### config.mk
export PLATFORM = ihp-sg13g2
export DESIGN_NAME = mod_sched_flat
export DESIGN_NICKNAME = d
export VERILOG_FILES = /design/src/rtl/mod_sched_if.sv /design/src/rtl/mod_sched.sv /design/src/flat_wrapper.sv
export SDC_FILE = /design/constraint.sdc
export NUM_CORES = 1
export LEC_CHECK = 0
export ABC_AREA = 1
export BUFFER_PORTS_ARGS = -buffer_cell sg13g2_buf_2
export CORE_ASPECT_RATIO = 1.2
export CORE_UTILIZATION = 50
export CTS_BUF_LIST = sg13g2_buf_16
export CTS_CLUSTER_SIZE = 4
export DETAILED_ROUTE_END_ITERATION = 8
export PLACE_DENSITY_LB_ADDON = 0.15
export SLEW_MARGIN = 25
export SYNTH_ARGS = -nofsm -noshare
export SYNTH_HDL_FRONTEND = slang
export SYNTH_SLANG_ARGS = --single-unit
export TNS_END_PERCENT = 5
### constraint.sdc
create_clock -name clk -period 7.2 [get_ports clk]
set_clock_uncertainty 0.05 [all_clocks]
set_input_delay 0 -clock clk [delete_from_list [all_inputs] [get_ports clk]]
set_output_delay 0 -clock clk [all_outputs]
set_load 0.005 [all_outputs]
### src/rtl/mod_sched_if.sv
// Request/result bundle for mod_sched: two operand requesters plus the shared result port.
// The master side drives requests; the slave side (the scheduler) accepts and returns results.
interface mod_sched_if;
    logic        req0_valid;
    logic [31:0] req0_a;
    logic [31:0] req0_b;
    logic        req0_ready;
    logic        req1_valid;
    logic [31:0] req1_a;
    logic [31:0] req1_b;
    logic        req1_ready;
    logic        res_valid;
    logic        res_id;
    logic [31:0] res_value;
    logic        res_dz;
    logic        busy;

    modport master (
        output req0_valid, req0_a, req0_b, req1_valid, req1_a, req1_b,
        input  req0_ready, req1_ready, res_valid, res_id, res_value, res_dz, busy
    );

    modport slave (
        input  req0_valid, req0_a, req0_b, req1_valid, req1_a, req1_b,
        output req0_ready, req1_ready, res_valid, res_id, res_value, res_dz, busy
    );
endinterface

### src/rtl/mod_sched.sv
// mod_sched: two-requester unsigned A mod B by repeated subtraction, one operation at a time.
// Define MOD_SCHED_RR_EN for round-robin arbitration; otherwise requester 0 has fixed priority.
//   state | meaning
//   IDLE  | waiting for a request; the granted requester sees ready
//   ITER  | subtracting b from rem until rem < b (or b == 0)
//   DONE  | res_valid pulse cycle, back to IDLE next edge
module mod_sched (
    input  logic       clk,
    input  logic       reset,
    mod_sched_if.slave bus
);
    typedef enum logic [1:0] {IDLE = 2'd0, ITER = 2'd1, DONE = 2'd2} state_t;

    state_t      state_q;
    logic [31:0] a_q;
    logic [31:0] b_q;
    logic [31:0] rem_q;
    logic [31:0] rem_d;
    logic        id_q;
    logic        res_valid_q;
    logic        res_id_q;
    logic [31:0] res_value_q;
    logic        res_dz_q;

    logic        gnt0;
    logic        gnt1;
    logic        ready0;
    logic        ready1;
    logic        accept;
    logic        win_id;
    logic [31:0] acc_a;
    logic [31:0] acc_b;

`ifdef MOD_SCHED_RR_EN
    logic ptr_q;
    logic ptr_d;

    always_comb begin
        gnt0 = bus.req0_valid && (!bus.req1_valid || !ptr_q);
        gnt1 = bus.req1_valid && (!bus.req0_valid || ptr_q);
    end

    // Pointer goes to the requester that just lost its turn.
    assign ptr_d = ~win_id;
`else
    always_comb begin
        gnt0 = bus.req0_valid;
        gnt1 = bus.req1_valid && !bus.req0_valid;
    end
`endif

    assign ready0 = reset && (state_q == IDLE) && gnt0;
    assign ready1 = reset && (state_q == IDLE) && gnt1;
    assign accept = ready0 || ready1;
    assign win_id = ready1;
    assign acc_a  = win_id ? bus.req1_a : bus.req0_a;
    assign acc_b  = win_id ? bus.req1_b : bus.req0_b;
    assign rem_d  = rem_q - b_q;

    always_ff @(posedge clk) begin
        if (!reset) begin
            state_q     <= IDLE;
            a_q         <= '0;
            b_q         <= '0;
            rem_q       <= '0;
            id_q        <= 1'b0;
            res_valid_q <= 1'b0;
            res_id_q    <= 1'b0;
            res_value_q <= '0;
            res_dz_q    <= 1'b0;
`ifdef MOD_SCHED_RR_EN
            ptr_q       <= 1'b0;
`endif
        end else begin
            res_valid_q <= 1'b0;
            case (state_q)
                IDLE: begin
                    if (accept) begin
                        a_q     <= acc_a;
                        b_q     <= acc_b;
                        rem_q   <= acc_a;
                        id_q    <= win_id;
                        state_q <= ITER;
`ifdef MOD_SCHED_RR_EN
                        ptr_q   <= ptr_d;
`endif
                    end
                end
                ITER: begin
                    if (b_q == '0) begin
                        res_value_q <= a_q;
                        res_dz_q    <= 1'b1;
                        res_id_q    <= id_q;
                        res_valid_q <= 1'b1;
                        state_q     <= DONE;
                    end else if (rem_q < b_q) begin
                        res_value_q <= rem_q;
                        res_dz_q    <= 1'b0;
                        res_id_q    <= id_q;
                        res_valid_q <= 1'b1;
                        state_q     <= DONE;
                    end else begin
                        rem_q <= rem_d;
                    end
                end
                DONE: begin
                    state_q <= IDLE;
                end
                default: begin
                    state_q <= IDLE;
                end
            endcase
        end
    end

    assign bus.req0_ready = ready0;
    assign bus.req1_ready = ready1;
    assign bus.res_valid  = res_valid_q;
    assign bus.res_id     = res_id_q;
    assign bus.res_value  = res_value_q;
    assign bus.res_dz     = res_dz_q;
    assign bus.busy       = (state_q != IDLE);
endmodule

### src/flat_wrapper.sv
// flat-port wrapper written by rule: the top's interface ports become plain ports
module mod_sched_flat 
  (clk, reset, bus_req0_valid, bus_req0_a, bus_req0_b, bus_req1_valid, bus_req1_a, bus_req1_b, bus_req0_ready, bus_req1_ready, bus_res_valid, bus_res_id, bus_res_value, bus_res_dz, bus_busy);
  mod_sched_if bus_i ();
  input  logic clk;
  input  logic reset;
  input wire logic [$bits(bus_i.req0_valid)-1:0] bus_req0_valid;
  input wire logic [$bits(bus_i.req0_a)-1:0] bus_req0_a;
  input wire logic [$bits(bus_i.req0_b)-1:0] bus_req0_b;
  input wire logic [$bits(bus_i.req1_valid)-1:0] bus_req1_valid;
  input wire logic [$bits(bus_i.req1_a)-1:0] bus_req1_a;
  input wire logic [$bits(bus_i.req1_b)-1:0] bus_req1_b;
  output wire logic [$bits(bus_i.req0_ready)-1:0] bus_req0_ready;
  output wire logic [$bits(bus_i.req1_ready)-1:0] bus_req1_ready;
  output wire logic [$bits(bus_i.res_valid)-1:0] bus_res_valid;
  output wire logic [$bits(bus_i.res_id)-1:0] bus_res_id;
  output wire logic [$bits(bus_i.res_value)-1:0] bus_res_value;
  output wire logic [$bits(bus_i.res_dz)-1:0] bus_res_dz;
  output wire logic [$bits(bus_i.busy)-1:0] bus_busy;
  assign bus_i.req0_valid = bus_req0_valid;
  assign bus_i.req0_a = bus_req0_a;
  assign bus_i.req0_b = bus_req0_b;
  assign bus_i.req1_valid = bus_req1_valid;
  assign bus_i.req1_a = bus_req1_a;
  assign bus_i.req1_b = bus_req1_b;
  assign bus_req0_ready = bus_i.req0_ready;
  assign bus_req1_ready = bus_i.req1_ready;
  assign bus_res_valid = bus_i.res_valid;
  assign bus_res_id = bus_i.res_id;
  assign bus_res_value = bus_i.res_value;
  assign bus_res_dz = bus_i.res_dz;
  assign bus_busy = bus_i.busy;
  mod_sched u_core (.clk(clk), .reset(reset), .bus(bus_i));
endmodule
==> results of run 1 <==
[worst paths after layout]
| kind | startpoint | to | slack (ns) | depth (start not counted) |
|---|---|---|---|---|
| worst max-delay path | u_core.b_q[0]$_SDFFE_PN0P_ | u_core.bus.res_value[10]$_SDFFE_PN0P_ | 3.76 | 42 |
| worst min-delay path | bus_req1_a[7] | u_core.a_q[7]$_SDFFE_PN0P_ | 0.01 | 4 |
| worst max register to register | u_core.b_q[0]$_SDFFE_PN0P_ | u_core.bus.res_value[10]$_SDFFE_PN0P_ | 3.76 | 42 |
| worst min register to register | u_core.bus.res_value[26]$_SDFFE_PN0P_ | u_core.bus.res_value[26]$_SDFFE_PN0P_ | 0.25 | 2 |
[per-stage QoR]
| stage | worst slack (ns) | std cells | cell area (sq um) | hold slack, ns |
|---|---|---|---|---|
| finish | 3.76 | 1688 | 22300 | 0.0132 |
| detailed placement | 3.77 | 1509 | 18000 | 0.163 |
| CTS | 3.77 | 1688 | 22300 | 0.00160 |
| global route | 3.40 | 1688 | 22300 | 0.0217 |
| global placement | 3.87 | 1509 | 18000 | 0.157 |
| floorplan | 4.57 | 1308 | 16400 | 0.0106 |
[per-layer routing]
| layer | GRT usage | up-vias | wire (um) |
|---|---|---|---|
| Metal1 | - | 4851 | - |
| Metal2 | 0.264 | 3801 | 18500 |
| Metal3 | 0.176 | 155 | 16700 |
| Metal4 | 0.000807 | 2 | 880 |
| Metal5 | 0 | - | 13 |
[cell families after synthesis]
kind of cell / share of synthesized area
AO/OA/AOI/OAI: 0.196
buffers and inverters: 0.0762
other: 0.000471
AND/OR/NAND/NOR: 0.277
XOR/XNOR: 0.0245
flip-flops: 0.426
[cells in the mapped netlist]
library cell and n:
a21oi_1 179, nor2_1 172, o21ai_1 141, dfrbpq_1 134
nand2_1 126, inv_1 85, nand2b_1 72, buf_1 59
nand3_1 52, nor2b_1 46, nand2_2 29, xnor2_1 21
buf_4 9, nor4_1 9, a22oi_1 8, nor3_1 6
buf_8 5, xor2_1 5, and2_1 4, nand4_1 3
buf_2 2, nand3b_1 2, a21o_1 1, a221oi_1 1
inv_2 1, inv_4 1, nor2_2 1, tiehi 1
[registers in the layout (all words and copies together), names as in the netlist]
register and cells:
u_core.state_q 2, u_core.bus.res_value 32, u_core.a_q 32, u_core.id_q 1, u_core.rem_q 32, u_core.bus.res_valid 1, u_core.bus.res_id 1, u_core.b_q 32
u_core.bus.res_dz 1
[power breakdown]
group | switching, mW | internal, mW | total, mW
Sequential | 0.0367 | 1.12 | 1.16
Clock | 0.330 | 0.986 | 1.32
Combinational | 0.337 | 0.266 | 0.602
Total | 0.703 | 2.37 | 3.08
[worst max-delay path: cells and delay by family (launching register included)]
kind	cells	cell delay, ns
AOI/OAI and AO/OA	2	0.22
buffers and inverters	5	0.70
DFF	1	0.20
and+or+nand+nor	35	2.17
[timing repair]
item	4_1_cts	5_1_grt
setup endpoints to repair	0	0
hold buffers	124	0
endpoints found under the hold margin	64	0
[area by class of cell]
cell class	count	area, sq um	area share
clock inverters	6	32.7	0.00147
repair buffers	400	4330	0.195
tie cells	134	973	0.0436
clock buffers	49	2220	0.0998
inverters	87	481	0.0216
multi-input cells	878	7670	0.344
flip-flops and latches	134	6560	0.295
[placed cells by master, fill, tap and decap left out, drive strengths merged, types with 8 or more instances in the layout]
cell	n
nand2	155
nor2	173
nand3	52
nand2b	72
a22oi	8
dlygate4sd3	124
inv	93
dfrbpq	134
nor2b	46
buf	325
tiehi	134
a21oi	179
nor4	9
xnor2	21
o21ai	141
==> metrics.csv, run 1 <==
metric,value,unit
dp_hpwl,26.5,mm
slew_violations,0,
postSynthAreaPerCell,13.1,sq um
tritoncts.num_buffers,49,
grt_pass1_wl,55.9,mm
ys_ff_latch,134,
clock.fmax,291,MHz
dieArea,44400,sq um
worstSkewPairLatency,0.29,ns
diodes,0,
htreeDepth,5,
min_period,3.44,ns
core.rowCount,50,
ant_nets,0,
syn_area,15400,sq um
worstMarginPinSlew,0.545,ns
cp.arrival,3.56,ns
yosysWarnings,1,
vias,8809,
worstSetupPathType,reg -> reg,
p_total,3.08,mW
max_cap_violations,0,
numPortBuffers,169,
grt-ovfl-total,0,
core,30200,sq um
drcViolationCount,0,
setup-tns-final,0,ns
slowest_delay,0.20,ns
place.gp.congestion,0.545,
grt_pass1_vias,8723,
synthTopCellsByArea,"dfrbpq_1, a21oi_1, o21ai_1, nor2_1, nand2_1",
synthCells,1175,
cts_tree,built,
nFillCells,1387,
status,"complete, but fails checks",
synth_top_area_frac,0.426,
required,7.31,ns
drv_fanout,1,
antenna_found_initial,0,
cp-end-kind,flop,
pwr_density_cell,138,nW/um^2
die_h,227,um
fin_crit_sh,0.478,
path_clk_slew,0.02,ns
violations,fanout limit,
tap_cells,0,
yosysTopAreaCell,dfrbpq_1,
ctsResizeCount,0,
worst-path-max-fanout,7,
leakage,680,nW
slowest_stage,dfrbpq_1,
fin_util,0.738,
first_iter_violations,407,
nNetsFinal,1816,
drive_above_1_share,0.148,
routed_wl,36.0,mm
vdd_drop_max,2870,uV
worstHoldPathType,in -> reg,
root_buffer,buf_16,
area_delta_synth_final,44.5,%
start_util,0.510,
die_width,195,um
synth.distinct_cells,28,
dr.pass1.iters,5,
clkSinkCount,134,
wl_per_cell,21.3,um
drt-vias-per-instance,5.22,
rsz0062_at_grt,no,
grt_max_degree,17,
slew_headroom,0.783,
max-clock-path-buffers,3,
track_usage,0.108,
setup_viol,0,
cp-start-kind,flop,
crit_top_cell,nand2_2,
postCtsSetupRepairBufs,0,
ios,170,
ys_seq_area_frac,0.426,
hold_violations,0,
(Power assumes the default switching activity.)
==> run 2: changes to the inputs <==
==> constraint.sdc (replaced) <==
create_clock -name clk -period 3 [get_ports clk]
set_clock_uncertainty 0.05 [all_clocks]
set_input_delay 0 -clock clk [delete_from_list [all_inputs] [get_ports clk]]
set_output_delay 0 -clock clk [all_outputs]
set_load 0.005 [all_outputs]
==> metrics.csv, run 2 (same netlist as run 1, synthesis figures left out) <==
metric,value,unit,change
die_width,195,um,unchanged
leakage,653,nW,was 680 nW
r2r_setup_slack,0.06,ns,was 3.76 ns
status,"complete, but fails checks",,unchanged
die_h,227,um,unchanged
area_delta_synth_final,49.5,%,was 44.5%
slew_violations,0,,unchanged
path_clk_slew,0.02,ns,about the same
hold_violations,0,,unchanged
first_iter_violations,494,,was 407
grt_pass1_vias,9067,,was 8723
crit_top_cell,nand2_2,,unchanged
cp.arrival,3.05,ns,was 3.56 ns
cts_tree,built,,unchanged
drcViolationCount,0,,unchanged
cp-start-kind,flop,,unchanged
start_util,0.510,,unchanged
max_cap_violations,0,,unchanged
core,30200,sq um,unchanged
worst-path-max-fanout,8,,was 7
cp_top_family,simple AND/OR/NAND/NOR gates,,unchanged
min_period,2.94,ns,was 3.44 ns
multi_input_area,7810,sq um,was 7670 sq um
wl_metal2,18.9,mm,was 18.5 mm
dieArea,44400,sq um,unchanged
max-clock-path-buffers,3,,unchanged
layout_commonest_cell,buf_2,,was a21oi_1
diodes,0,,unchanged
critical_path_depth,41,,was 42
fin_crit_sh,0.978,,was 0.478
grt_max_degree,17,,unchanged
vias,9090,,was 8809
combPwrFrac,0.214,,was 0.196
root_buffer,buf_16,,unchanged
clock.fmax,341,MHz,was 291 MHz
slew_headroom,0.887,,was 0.783
pwr_density_cell,327,nW/um^2,was 138 nW/um^2
p_clk_frac,0.418,,was 0.428
grt-ovfl-total,0,,unchanged
rsz0062_at_grt,yes,,was no
worstHoldPathType,in -> reg,,unchanged
track_usage,0.111,,was 0.108
drive_above_1_share,0.182,,was 0.148
routed_wl,37.3,mm,was 36.0 mm
ant_nets,0,,unchanged
worstSkewPairLatency,0.29,ns,about the same
violations,fanout limit,,unchanged
drt-vias-per-instance,5.29,,was 5.22
routed.top_layer,Metal5,,unchanged
ios,170,,unchanged
place.gp.congestion,0.549,,was 0.545
rr_worst_depth,41,,was 42
nNetsFinal,1846,,was 1816
antenna_found_initial,0,,unchanged
core.rowCount,50,,unchanged
reg2reg_from,u_core.b_q[0]$_SDFFE_PN0P_,,unchanged
endpoint,u_core.bus.res_value[24]$_SDFFE_PN0P_,,was u_core.bus.res_value[10]$_SDFFE_PN0P_
setup-tns-final,0,ns,unchanged
worstMarginPinSlew,0.284,ns,was 0.545 ns
wl_per_cell,21.7,um,was 21.3 um
worst-path-buf-inv,4,,was 5
p_int,5.81,mW,was 2.37 mW
setup_viol,0,,unchanged
swShare,0.231,,was 0.229
htreeDepth,5,,unchanged
drv_fanout,1,,unchanged
worstSetupPathType,reg -> reg,,unchanged
wl_metal3,17.1,mm,was 16.7 mm
tritoncts.num_buffers,49,,unchanged
tap_cells,0,,unchanged
dr.pass1.iters,4,,was 5
p_seq_frac,0.368,,was 0.376
seqCellArea,6570,sq um,was 6560 sq um
dp_hpwl,26.7,mm,was 26.5 mm
clkSinkCount,134,,unchanged
switchingPower,1.74,mW,was 0.703 mW
cp-end-kind,flop,,unchanged
fin_util,0.763,,was 0.738
vdd_drop_max,6790,uV,was 2870 uV
slowest_stage,dfrbpq_2,,was dfrbpq_1
critPathLaunch,u_core.b_q[0]$_SDFFE_PN0P_,,unchanged
nFillCells,1319,,was 1387
slowest_delay,0.19,ns,was 0.20 ns
grt_pass1_wl,57.7,mm,was 55.9 mm
wl_metal4,1.29,mm,was 880 um
required,3.11,ns,was 7.31 ns
r2r_end,u_core.bus.res_value[24]$_SDFFE_PN0P_,,was u_core.bus.res_value[10]$_SDFFE_PN0P_
whs,0.0441,ns,was 0.0132 ns
layout_common_cells,"buf_2, a21oi_1, nor2_1",,"was a21oi_1, nor2_1, buf_2"
numPortBuffers,169,,unchanged
==> run 2: cell count changes in the layout (fill, tap and decap cells not counted), moves of 6 or more <==
| cell | previous run | this run |
|---|---|---|
| a21oi_2 | 0 | 12 |
| nor2_2 | 1 | 11 |
| buf_2 | 169 | 175 |
| nand2_2 | 29 | 37 |
| nor2_1 | 172 | 162 |
| buf_8 | 0 | 13 |
| nand2_1 | 126 | 118 |
| a21oi_1 | 179 | 167 |
==> run 2: metal layers <==
layer | track usage | up-vias
Metal1 | - | 4915
Metal2 | 0.266 | 3970
Metal3 | 0.184 | 203
Metal4 | 0.00151 | 2
Metal5 | 0 | -
==> run 2: worst register-to-register path, delay by kind of cell, from the launching register on <==
family | cells | stage delay, ns
simple gates | 35 | 2.07
flops | 1 | 0.19
buf+inv | 4 | 0.27
compound gates | 2 | 0.23
==> run 2: through the flow <==
stage | setup slack (ns) | instances | total power, mW | cell area (sq um)
6_report | 0.0646 | 1718 | 7.55 | 23100
5_1_grt | -0.178 | 1718 | 7.84 | 23100
4_1_cts | 0.0125 | 1701 | 7.42 | 22500
3_5_place_dp | -0.105 | 1518 | 4.12 | 18200
3_3_place_gp | 0.0987 | 1517 | 4.09 | 18200
2_1_floorplan | 0.373 | 1308 | 3.76 | 16400
==> run 2: area by class of cell <==
cell class | count | area share
tie | 134 | 0.0422
inverter | 87 | 0.0210
timing repair buffer | 430 | 0.215
sequential | 134 | 0.285
clock buffer | 49 | 0.0964
clock inverter | 6 | 0.00142
multi-input combinational | 878 | 0.339
==> run 2: repair_timing <==
action                                  CTS  global route
pin swaps                                 1             6
endpoints found under the setup margin    6            69
hold buffers                            127             0
gates cloned                              0             0
setup buffers                             1            17
hold endpoints to repair                 68             0
resized for setup                         4            68
==> run 2: power groups by stage <==
stage	Sequential, mW	Clock, mW	Combinational (mW)
global route	2.80	3.26	1.79
CTS	2.78	3.17	1.47
detailed placement	2.79	0	1.33
floorplan	2.76	0	0.997
finish	2.78	3.15	1.61
global placement	2.79	0	1.31
==> run 2: how the worst min path moves through the flow <==
stage              startpoint                          to  slack (ns)  depth (start not counted)
2_1_floorplan  bus_req0_valid              bus_req0_ready        0.01                          1
3_3_place_gp   bus_req0_valid              bus_req0_ready        0.16                          3
3_5_place_dp   bus_req0_valid              bus_req0_ready        0.16                          3
4_1_cts         bus_req1_a[0]  u_core.a_q[0]$_SDFFE_PN0P_       0.007                          4
5_1_grt         bus_req1_a[0]  u_core.a_q[0]$_SDFFE_PN0P_        0.02                          4
6_report        bus_req1_a[0]  u_core.a_q[0]$_SDFFE_PN0P_        0.04                          4
==> run 3: changes to the inputs <==
--- a/config.mk
+++ b/config.mk
@@ -8,7 +8,7 @@
 export ABC_AREA = 1
 export BUFFER_PORTS_ARGS = -buffer_cell sg13g2_buf_2
 export CORE_ASPECT_RATIO = 1.2
-export CORE_UTILIZATION = 50
+export CORE_UTILIZATION = 52
 export CTS_BUF_LIST = sg13g2_buf_16
 export CTS_CLUSTER_SIZE = 4
 export DETAILED_ROUTE_END_ITERATION = 8
==> metrics.csv, run 3 (same netlist as run 1, synthesis figures left out) <==
metric,value,unit,change
hold_start,bus_req1_a[7],,was bus_req1_a[0]
worstSetupPathType,reg -> reg,,unchanged
worstSkewPairLatency,0.28,ns,was 0.29 ns
dp_hpwl,26.7,mm,about the same
leakage,593,nW,was 653 nW
nNetsFinal,1850,,was 1846
drt-vias-per-instance,5.38,,was 5.29
cp_top_family,simple AND/OR/NAND/NOR gates,,unchanged
vdd_drop_max,4630,uV,was 6790 uV
fin_crit_sh,0.990,,was 0.978
layout_common_cells,"buf_2, a21oi_1, nor2_1",,unchanged
fin_ws,0.0300,ns,was 0.0646 ns
area_delta_synth_final,49.1,%,was 49.5%
numPortBuffers,169,,unchanged
grt_pass1_vias,9120,,was 9067
track_usage,0.115,,was 0.111
core.rowCount,49,,was 50
first_iter_violations,537,,was 494
slowest_stage,dfrbpq_2,,unchanged
cts_tree,built,,unchanged
pwr_density_cell,331,nW/um^2,was 327 nW/um^2
hold_violations,0,,unchanged
min_to,u_core.a_q[7]$_SDFFE_PN0P_,,was u_core.a_q[0]$_SDFFE_PN0P_
drv_fanout,1,,unchanged
ant_nets,0,,unchanged
crit_top_cell,nand2_2,,unchanged
slowest_delay,0.19,ns,about the same
status,"complete, but fails checks",,unchanged
antenna_found_initial,0,,unchanged
clkSinkCount,134,,unchanged
place.gp.congestion,0.536,,was 0.549
r2r_end,u_core.rem_q[31]$_SDFFE_PN0P_,,was u_core.bus.res_value[24]$_SDFFE_PN0P_
dieArea,43000,sq um,was 44400 sq um
worst-path-max-fanout,8,,unchanged
die_h,224,um,was 227 um
core,29000,sq um,was 30200 sq um
max-clock-path-buffers,3,,unchanged
layout_commonest_cell,buf_2,,unchanged
drcViolationCount,0,,unchanged
violations,fanout limit,,unchanged
reg2reg_from,u_core.b_q[0]$_SDFFE_PN0P_,,unchanged
drive_above_1_share,0.171,,was 0.182
cp-end-kind,flop,,unchanged
tap_cells,0,,unchanged
dp_slack,-0.0249,ns,was -0.105 ns
diodes,0,,unchanged
p_total,7.60,mW,was 7.55 mW
worst-path-buf-inv,3,,was 4
rr_worst_depth,39,,was 41
slew_headroom,0.814,,was 0.887
cp.arrival,3.07,ns,was 3.05 ns
worstMarginPinSlew,0.467,ns,was 0.284 ns
min_period,2.97,ns,was 2.94 ns
grt_pass1_wl,58.4,mm,was 57.7 mm
setup_viol,0,,unchanged
r2r_setup_slack,0.03,ns,was 0.06 ns
path_clk_slew,0.02,ns,about the same
dr.pass1.iters,5,,was 4
grt-ovfl-total,0,,unchanged
root_buffer,buf_16,,unchanged
vias,9269,,was 9090
ios,170,,unchanged
tritoncts.num_buffers,49,,unchanged
htreeDepth,5,,unchanged
required,3.10,ns,was 3.11 ns
max_cap_violations,0,,unchanged
die_width,192,um,was 195 um
start_util,0.532,,was 0.510
worstHoldPathCells,4,,unchanged
grt_max_degree,17,,unchanged
rsz0062_at_grt,yes,,unchanged
worstHoldPathType,in -> reg,,unchanged
clock.fmax,337,MHz,was 341 MHz
cp-start-kind,flop,,unchanged
slew_violations,0,,unchanged
routed_wl,38.8,mm,was 37.3 mm
wl_per_cell,22.5,um,was 21.7 um
run 3: changes by cell type in the layout (fill, tap and decap cells not counted), moves of 2 or more:
cell | before | now
buf_1 | 107 | 110
a21oi_1 | 167 | 173
buf_4 | 5 | 1
nand2_2 | 37 | 32
nor2_2 | 11 | 2
nand2_1 | 118 | 123
nor2_1 | 162 | 171
a21oi_2 | 12 | 6
buf_8 | 13 | 20
buf_16 | 52 | 50
run 3: how the worst max path moves through the flow:
stage	to	cells after the start	slack, ns	startpoint
6_report	u_core.rem_q[31]$_SDFFE_PN0P_	39	0.03	u_core.b_q[0]$_SDFFE_PN0P_
5_1_grt	u_core.rem_q[31]$_SDFFE_PN0P_	39	-0.27	u_core.b_q[0]$_SDFFE_PN0P_
4_1_cts	u_core.rem_q[10]$_SDFFE_PN0P_	39	0.006	u_core.b_q[1]$_SDFFE_PN0P_
3_5_place_dp	u_core.bus.res_value[2]$_SDFFE_PN0P_	40	-0.02	u_core.b_q[0]$_SDFFE_PN0P_
3_3_place_gp	u_core.bus.res_value[24]$_SDFFE_PN0P_	40	0.1	u_core.b_q[0]$_SDFFE_PN0P_
2_1_floorplan	u_core.bus.res_value[24]$_SDFFE_PN0P_	40	0.37	u_core.b_q[0]$_SDFFE_PN0P_
run 3: per-layer routing:
metal	routed length [um]	GRT usage
Metal5	0	0
Metal4	1440	0.00151
Metal3	17500	0.192
Metal2	19900	0.274
run 3: final cells by class:
cell class / count / area, sq um
flip-flops and latches: 134 / 6570
fillers: 1147 / 5990
multi-input cells: 878 / 7730
clock inverters: 6 / 32.7
tie cells: 134 / 973
repair buffers: 434 / 4980
inverters: 87 / 481
clock buffers: 49 / 2220
run 3: stage by stage:
step | utilization | cells | hold slack, ns | cell area, sq um | TNS [ns]
floorplan | - | 1308 | 0.0106 | 16400 | 0
global placement | 0.625 | 1513 | 0.158 | 18100 | 0
detailed placement | 0.625 | 1513 | 0.159 | 18100 | -0.0940
CTS | 0.775 | 1696 | 0.00640 | 22500 | 0
global route | 0.793 | 1722 | 0.0182 | 23000 | -13.04
finish | 0.793 | 1722 | 0.0398 | 23000 | 0
run 3: power breakdown:
group / switching [mW] / internal (mW) / total (mW)
registers: 0.0884 / 2.69 / 2.78
clock network: 0.814 / 2.37 / 3.18
logic: 0.880 / 0.763 / 1.64
total: 1.78 / 5.82 / 7.60
run 3: worst min-delay path, delay by kind of cell:
kind                   cells  cell delay, ns
buffers and inverters      1            0.05
AOI/OAI and AO/OA          2            0.20
and+or+nand+nor            1            0.08
run 3: repair_timing:
| item | CTS | global route |
|---|---|---|
| pin swaps | 1 | 4 |
| setup buffers | 2 | 26 |
| endpoints found under the hold margin | 68 | 0 |
| resized for setup | 4 | 51 |
| hold buffers | 126 | 0 |
| gates cloned | 0 | 0 |
| setup endpoints to repair | 32 | 69 |
